===== src/rtl/beat_run_sequencer.sv =====
// Beat sequencer for the hardwired instruction controller.
// Issues one-hot W[3:1] beats, stretches or shortens each machine cycle on
// the controller's SHORT/LONG requests, and stops on STOP, single-step mode
// or a PC breakpoint. Counts completed machine cycles for the console.
// All state changes on the falling edge of T3; #CLR is asynchronous.
//
// Handshake: there is no valid/ready pair here. A start event is a rising
// level on QD as seen across two consecutive falling T3 edges; it is honoured
// only while idle, and the controller's SHORT/LONG/STOP/LIR are sampled on
// the same falling edge that leaves the current beat.
module beat_run_sequencer #(
    parameter int ADDR_W = 8,
    parameter int CNT_W  = 16
) (
    input  logic              T3,
    input  logic              CLR,
    input  logic              QD,
    input  logic              STEP,
    input  logic              SHORT,
    input  logic              LONG,
    input  logic              STOP,
    input  logic              LIR,
    input  logic [ADDR_W-1:0] PC,
    input  logic              BRK_EN,
    input  logic [ADDR_W-1:0] BRK_ADDR,
    output logic [3:1]        W,
    output logic              RUN,
    output logic              BRK_HIT,
    output logic [CNT_W-1:0]  CYC_CNT,
    output logic [1:0]        DBG_STATE
);

    typedef enum logic [1:0] {
        S_IDLE = 2'd0,
        S_B1   = 2'd1,
        S_B2   = 2'd2,
        S_B3   = 2'd3
    } state_e;

    state_e             state_q, state_d;
    logic               qd_q;
    logic               stop_pend_q, stop_pend_d;
    logic               brk_hit_q, brk_hit_d;
    logic [CNT_W-1:0]   cnt_q, cnt_d;
    logic [3:1]         w_q;
    logic               run_q;

    logic               start;
    logic               brk_match;
    logic               end_cycle;
    logic               halt;

    function automatic logic [3:1] beat_of(input state_e s);
        case (s)
            S_B1:    beat_of = 3'b001;
            S_B2:    beat_of = 3'b010;
            S_B3:    beat_of = 3'b100;
            default: beat_of = 3'b000;
        endcase
    endfunction

    // Next-state, end-of-cycle and halt decision for the beat sequence.
    always_comb begin
        start       = QD & ~qd_q;
        brk_match   = BRK_EN & LIR & (PC == BRK_ADDR);
        state_d     = state_q;
        stop_pend_d = stop_pend_q;
        brk_hit_d   = brk_hit_q;
        cnt_d       = cnt_q;
        end_cycle   = 1'b0;
        halt        = 1'b0;

        case (state_q)
            S_IDLE: begin
                if (start) begin
                    state_d     = S_B1;
                    brk_hit_d   = 1'b0;
                    stop_pend_d = 1'b0;
                end
            end
            S_B1: begin
                // SHORT takes priority over LONG in the first beat.
                end_cycle = SHORT;
                if (!SHORT) state_d = S_B2;
            end
            S_B2: begin
                end_cycle = ~LONG;
                if (LONG) state_d = S_B3;
            end
            default: begin
                end_cycle = 1'b1;
            end
        endcase

        if (state_q != S_IDLE) begin
            if (STOP)      stop_pend_d = 1'b1;
            if (brk_match) brk_hit_d   = 1'b1;
        end

        if (end_cycle) begin
            cnt_d = cnt_q + {{(CNT_W-1){1'b0}}, 1'b1};
            // BRK_HIT is cleared at every start and any match halts at the end
            // of its own cycle, so a set flag while running means "this cycle".
            halt = stop_pend_q | STOP | STEP | brk_hit_q | brk_match;
            if (halt) begin
                state_d     = S_IDLE;
                stop_pend_d = 1'b0;
            end else begin
                state_d     = S_B1;
            end
        end
    end

    // State, flags, counter and registered beat outputs on falling T3.
    always_ff @(negedge T3 or negedge CLR) begin
        if (!CLR) begin
            state_q     <= S_IDLE;
            qd_q        <= 1'b0;
            stop_pend_q <= 1'b0;
            brk_hit_q   <= 1'b0;
            cnt_q       <= '0;
            w_q         <= 3'b000;
            run_q       <= 1'b0;
        end else begin
            state_q     <= state_d;
            qd_q        <= QD;
            stop_pend_q <= stop_pend_d;
            brk_hit_q   <= brk_hit_d;
            cnt_q       <= cnt_d;
            w_q         <= beat_of(state_d);
            run_q       <= (state_d != S_IDLE);
        end
    end

    assign W         = w_q;
    assign RUN       = run_q;
    assign BRK_HIT   = brk_hit_q;
    assign CYC_CNT   = cnt_q;
    assign DBG_STATE = state_q;

endmodule


===== config.mk =====
export PLATFORM = ihp-sg13g2
export DESIGN_NAME = beat_run_sequencer
export DESIGN_NICKNAME = d
export VERILOG_FILES = /design/src/rtl/beat_run_sequencer.sv
export SDC_FILE = /design/constraint.sdc
export NUM_CORES = 1
export LEC_CHECK = 0
export ABC_AREA = 1
export BUFFER_PORTS_ARGS = -buffer_cell sg13g2_buf_2
export CAP_MARGIN = 20
export CORE_MARGIN = 20
export CORE_UTILIZATION = 45
export DETAILED_ROUTE_END_ITERATION = 10
export GPL_TIMING_DRIVEN = 0
export PLACE_DENSITY = 0.72
export SYNTH_ARGS = -nofsm -noshare
export SYNTH_HDL_FRONTEND = slang
export SYNTH_SLANG_ARGS = --single-unit

===== constraint.sdc =====
create_clock -name T3 -period 2.31 [get_ports T3]
set_clock_uncertainty 0.1 [all_clocks]
set_input_delay 0.462 -clock T3 [delete_from_list [all_inputs] [get_ports T3]]
set_output_delay 0.462 -clock T3 [all_outputs]
set_load 0.02 [all_outputs]

# Word-level counts from Yosys, hierarchy flattened
# Index checks and enable logic that the tools add are counted.
# op_classes
bitwise	9
n_eq_ne	6
mux	18
n_addsub	1
n_reduce_logical	3
# ops
operator	count
$add 16x1->16 const B	1
$mux 1	11
$pmux 3 s3	1
$eq 8x8->1	1
$mux 2	4
$eq 2x2->1 const B	3
$pmux 2 s3	1
$eq 2x1->1 const B	2
$or 1x1->1	4
$reduce_bool 2->1	2
$and 1x1->1	3
$pmux 1 s3	1
$logic_not 2->1	1
$not 1->1	2
# word_totals
in_bits	25
regBits	25
elab_cells	44

# Depth between registers and ports, before layout
# Gate-level depths: netlist of run 1.
# depth
word_depth	8
ltp_mapped	10

==> results of run 1 <==
==> area by class of cell <==
| type | count | area, um2 | share of cell area [%] |
|---|---|---|---|
| timing repair buffer | 61 | 767 | 24.4 |
| inverter | 15 | 85.3 | 2.71 |
| clock buffer | 5 | 45.4 | 1.44 |
| clock inverter | 28 | 152 | 4.85 |
| multi-input combinational | 82 | 842 | 26.8 |
| sequential | 25 | 1250 | 39.8 |
==> flip-flops by register name, summed over array words and instances, names as in the netlist <==
signal,cells
DBG_STATE,2
RUN,1
qd_q,1
CYC_CNT,16
stop_pend_q,1
BRK_HIT,1
W,3
==> layer usage <==
layer / track usage (%) / vias to the layer above / share of wire [%]
Metal2: 15.0 / 438 / 64
Metal3: 6.57 / 2 / 35
Metal5: 0 / - / 0
Metal1: - / 587 / -
Metal4: 0 / 0 / 0.25
==> power by group <==
group | switching, W | total (W) | internal (W)
Clock | 0.000151 | 0.000232 | 0.0000808
Sequential | 0.0000573 | 0.000782 | 0.000725
Combinational | 0.000166 | 0.000348 | 0.000182
==> metrics by stage <==
| stage | hold WS [ps] | std cells |
|---|---|---|
| final | 189 | 216 |
| after floorplan | 171 | 123 |
| after CTS | 195 | 207 |
| after global placement | 180 | 170 |
| after global routing | 203 | 216 |
| after detailed placement | 185 | 174 |
==> layout by cell type (no fill, tap or decap), drive strengths merged <==
master,Yosys,layout
nand4,1,1
o21ai,1,1
nor2b,10,10
nor2,14,14
dfrbpq,25,25
nand2,19,19
a21oi,4,4
nand3b,1,1
inv,16,43
xor2,4,4
xnor2,14,14
nand3,9,9
nor3,3,3
buf,0,66
and4,1,1
nor4,1,1
==> kinds of logic (layout without fill, tap and decap cells) <==
kind of cell | count (synthesis) | count (layout) | share of synthesized area [%]
XOR/XNOR | 18 | 18 | 12.2
AND/OR/NAND/NOR | 59 | 59 | 24.1
flip-flops | 25 | 25 | 57.4
buffers and inverters | 16 | 109 | 4.17
AO/OA/AOI/OAI | 5 | 5 | 2.13
==> path summary, 6_finish.rpt <==
check                              end  startpoint
setup / recovery           CYC_CNT[15]       SHORT
hold / removal              CYC_CNT[3]  CYC_CNT[3]
setup reg to reg           CYC_CNT[15]  CYC_CNT[2]
hold reg to reg             CYC_CNT[3]  CYC_CNT[3]
max in group asynchronous   CYC_CNT[4]         CLR
min in group asynchronous   CYC_CNT[8]         CLR
==> what timing repair did <==
action                     4_1_cts  5_1_grt
resized for setup                5       28
pin swaps                        2        4
setup buffers                    1        9
setup endpoints to repair        5       24
==> worst max-delay path, stage by stage <==
cell and delay (ps):
buf_8 50, nor2_2 30, nor2_2 70, nand3_1 100, nor2_2 110, nand3_1 140, nor2_2 90, xnor2_1 100
==> results by group, run 1 <==
Logic synthesis
  – Post-synthesis sequential element count: 25
  – Combined area of all synthesized cells: 2130 um2
  – Count leader, synth: dfrbpq_1
  – Area share of the leading cell type in the synthesized netlist: 57.4%
  – Synth area leader: dfrbpq_1
  – Synthesized area divided by synthesized cell count: 17.3 um2
  – Proportion of synthesized chip area in sequential cells: 57.4%
  – Leading register cell type out of synthesis: dfrbpq_1
  – Post-synthesis cell type count: 19
  – Synth warnings: 1
  – Synthesized netlist net count: 148
  – Commonest cells in the synthesized netlist: dfrbpq_1 (25), nand2_1 (17), inv_1 (15)
  – Area contributors post-synth: dfrbpq_1 (57%), xnor2_1 (9.5%), nand2_1 (5.8%)
  – Number of cells produced by synthesis: 123

CTS
  – H-tree Lvls: 2
  – Num CTS Buffers: 5
  – Clock transition at the registers of the reported paths: 40 ps
  – Hold-fix buffers, CTS: 0
  – Clock tree from TritonCTS: built
  – Longest Clk Path Bufs: 2
  – Number of clock sinks: 25
  – Clock latency on the worst-skew pair: 240 ps
  – CTS root buffer: buf_2

Place
  – Post-placement setup slack: -287 ps
  – Port bufs: 47
  – DPL Wire Length: 3370 um
  – Global placement routability congestion: 0.530
  – Placed cell areas: 2610 um2

Timing
  – Sum of negative setup slack: 0 ps
  – Worst slew margin relative to its limit: 90.5%
  – Final count of pins violating max slew: 0
  – Slack of the critical path: 24.3 ps
  – Unrepaired setup endpoints after global routing: true
  – Pins over their fanout limit: 0
  – Transition at the pin with the smallest max-transition slack: 239 ps
  – Final number of setup-violating endpoints: 0
  – Count of final hold-check violations: 0

Route
  – Number of detailed-routing iterations run before antenna repair: 4
  – Total length of routed Metal3 wires: 1560 um
  – Via density: 4.75
  – Drt wl/cell: 20.5 um
  – First-iteration detailed-routing DRC count: 61
  – Metal2 WL: 2850 um
  – Total routed wirelength: 4430 um
  – Antenna-violating nets left: 0
  – Metal4 routed WL: 11 um
  – Post-detailed-route DRC marker count: 0
  – Routed via count: 1027

Final layout
  – Layout cell share with drive strength beyond 1: 38.0%
  – Finished Core Util: 71.3%
  – Fill cell count: 218
  – P&R area growth vs syn: 47.4%
  – Antenna fix cells: 0
  – Nets: 240
  – Final Instance Area: 3140 um2

Floorplan
  – Effective utilization at floorplan: 48.4%
  – Area of the die: 11900 um2
  – Die extent in y: 109 um
  – Cell row count: 17
  – Core box area: 4410 um2
  – Number of tapcells: 0
  – Horizontal extent of the die: 109 um
  – Io pins: 48

Worst setup path
  – Kind of end point of the critical path: register
  – Kind of start point of the critical path: primary input
  – Register-to-Register Path Depth: 8
  – Minimum setup slack among reg-to-reg paths: 1130 ps
  – Critical path start-end classification: primary input to register
  – Worst Path Max Fanout: 4
  – Worst Path Arrival: 1140 ps
  – Req. time, crit path: 1170 ps

Outcome
  – Result of the run: finished, final reports clean

Power and ir drop
  – Power density cells: 433 nW/um2
  – Overall power after layout: 0.00136 W
  – Total leakage power: 101 nW
  – Max rail drop VDD: 3.30 mV

GRT
  – Total Routing Usage GR: 5.10%
  – GRT overflow: 0
  – First-pass GRT wire length: 6700 um
  – Pin count of the biggest net entering global routing: 9
  – Number of global-route vias before repair: 1084
  – Number of antenna violations at the first check in global routing: 0

Flow run
  – Number of max-capacitance violations reported: 0

Min path
  – Classification of the worst-slack hold path: register to register
  – Worst hold path stage count: 1
Power figures use the tool's default switching activity.
==> run 2, diff against run 1 <==
- ABC_AREA: 1 -> unset
- PLACE_DENSITY: 0.72 -> 0.73
==> run 2 against run 1 <==
Effect of this change:
- global-route usage is 0.24 points higher
- final area up 0.40%
- setup slack lost 33 ps
- clock power barely moved
- first-iteration DRC count decreased by 6.6%
- clock-buffer cell count unchanged
- area after synthesis is 2.1% lower
- flip-flop and latch count is the same
- non-clock buffer count increased by 5
- register-to-register slack got worse by 60 ps
- the run now ends with setup timing unresolved
- wire length increased by 4.0%
- critical endpoint is now CYC_CNT[13]
- via count is 4.2% lower
==> results by group, run 2 <==
CTS
  – Num CTS Buffers: 5
  – H-tree Lvls: 2
  – Clock tree from TritonCTS: built
  – Clock latency on the worst-skew pair: 240 ps
  – Number of clock sinks: 25
  – CTS root buffer: buf_2
  – Clock transition at the registers of the reported paths: 30 ps
  – Longest Clk Path Bufs: 2

Power and ir drop
  – Total leakage power: 106 nW
  – Power density cells: 411 nW/um2
  – Overall power after layout: 0.00130 W
  – Max rail drop VDD: 3.27 mV

Floorplan
  – Horizontal extent of the die: 108 um
  – Number of tapcells: 0
  – Die extent in y: 108 um
  – Cell row count: 17
  – Io pins: 48
  – Effective utilization at floorplan: 48.0%
  – Area of the die: 11700 um2
  – Core box area: 4350 um2

Timing
  – Pins over their fanout limit: 0
  – Slack of the critical path: -9.14 ps
  – Final number of setup-violating endpoints: 1
  – Count of final hold-check violations: 0
  – Unrepaired setup endpoints after global routing: true
  – Worst slew margin relative to its limit: 90.2%
  – Transition at the pin with the smallest max-transition slack: 245 ps
  – Final count of pins violating max slew: 0

Route
  – Routed via count: 984
  – Antenna-violating nets left: 0
  – Post-detailed-route DRC marker count: 0
  – First-iteration detailed-routing DRC count: 57
  – Drt wl/cell: 23.5 um
  – Number of detailed-routing iterations run before antenna repair: 4
  – Total routed wirelength: 4600 um
  – Via density: 5.02

Final layout
  – Layout cell share with drive strength beyond 1: 40.8%
  – Highest-count cells in the layout ignoring fill and taps: buf_2 (36), inv_1 (30), xnor2_1 (20)
  – Most common library cell in the layout ignoring fill and taps: buf_2
  – Final Instance Area: 3160 um2
  – Antenna fix cells: 0
  – P&R area growth vs syn: 51.2%
  – Number of flip-flops in the largest register: 16
  – Nets: 220

Logic synthesis
  – Number of cells produced by synthesis: 100
  – Area contributors post-synth: dfrbpq_1 (59%), xnor2_1 (14%), nand3_1 (3.5%)
  – Synthesized area divided by synthesized cell count: 20.9 um2
  – Post-synthesis sequential element count: 25
  – Synth warnings: 1
  – Combined area of all synthesized cells: 2090 um2
  – Area share of the leading cell type in the synthesized netlist: 58.6%
  – Count leader, synth: dfrbpq_1
  – Leading register cell type out of synthesis: dfrbpq_1
  – Commonest cells in the synthesized netlist: dfrbpq_1 (25), xnor2_1 (20), nand3_1 (8)
  – Synth area leader: dfrbpq_1
  – Synthesized netlist net count: 125
  – Post-synthesis cell type count: 22
  – Proportion of synthesized chip area in sequential cells: 58.6%

Outcome
  – Violations in the final reports: setup timing
  – Result of the run: finished, violations left

Place
  – Global placement routability congestion: 0.512
  – DPL Wire Length: 3270 um
  – Port bufs: 47
  – Placed cell areas: 2570 um2

Worst setup path
  – Kind of end point of the critical path: register
  – Worst Path Max Fanout: 4
  – Worst Path Arrival: 1170 ps
  – Critical path start-end classification: primary input to register
  – Req. time, crit path: 1160 ps
  – Kind of start point of the critical path: primary input

Flow run
  – Number of max-capacitance violations reported: 0

GRT
  – First-pass GRT wire length: 6670 um
  – Pin count of the biggest net entering global routing: 9
  – Number of global-route vias before repair: 1004
  – Number of antenna violations at the first check in global routing: 0
  – Total Routing Usage GR: 5.34%
  – GRT overflow: 0

Min path
  – Classification of the worst-slack hold path: register to register
## run 2: kinds of logic (layout without fill, tap and decap cells)
group                     after synthesis  in the layout  synth area share (%)
and+or+nand+nor                        39             39                  18.6
xor gates and xnor gates               24             24                  16.7
DFF                                    25             25                  58.6
buffers and inverters                   5            101                  2.61
AOI/OAI and AO/OA                       7              7                  3.48
## run 2: routing by layer
layer / GRT usage, % / up-vias / routed length (um)
Metal5: 0 / - / 0
Metal4: 0 / 0 / 56
Metal3: 7.47 / 12 / 1720
Metal2: 14.9 / 418 / 2830
Metal1: - / 554 / -
## run 2: what timing repair did
item | CTS | global route
hold buffers | 0 | 0
pin swaps | 1 | 4
endpoints found under the setup margin | 20 | 22
gates resized for setup | 8 | 33
setup buffers | 1 | 11
## run 2: report_power, final
| group | total (W) | internal [W] | switching (W) |
|---|---|---|---|
| clock network | 0.000231 | 0.0000807 | 0.000150 |
| registers | 0.000753 | 0.000708 | 0.0000455 |
| logic | 0.000314 | 0.000174 | 0.000140 |
## run 2: stage by stage
| stage | setup TNS, ps | cells | utilization, % | hold WS, ps | setup slack [ps] |
|---|---|---|---|---|---|
| global placement | -3000 | 147 | 58.3 | 169 | -224 |
| CTS | 0 | 185 | 64.5 | 190 | 0.584 |
| detailed placement | -6710 | 152 | 59.2 | 178 | -405 |
| finish | -9.14 | 196 | 72.6 | 184 | -9.14 |
| global route | -18.8 | 196 | 72.6 | 202 | -14.5 |
| floorplan | -365 | 100 | - | 184 | -66.6 |
## run 2: worst max-delay path: stages
cell	delay [ps]
buf_2	60
nor2b_2	90
nor3_2	110
buf_2	120
buf_1	70
nand4_1	120
xnor2_1	130
## run 2: worst paths after layout
check	start	endpoint	slack, ps	depth (start not counted)
worst max-delay path	LONG	CYC_CNT[13]	-9	7
worst min-delay path	CYC_CNT[15]	CYC_CNT[15]	180	1
worst max register to register	CYC_CNT[5]	CYC_CNT[11]	1070	6
worst min register to register	CYC_CNT[15]	CYC_CNT[15]	180	1
max in group asynchronous	CLR	DBG_STATE[1]	60	4
min in group asynchronous	CLR	CYC_CNT[8]	1580	2
## run 2: final cells by class
cell class	instances	area, um2
timing repair buffer	64	822
fill	185	1190
multi-input combinational	70	831
clock buffer	5	45.4
buffer	2	38.1
sequential	25	1260
inverter	2	10.9
clock inverter	28	152
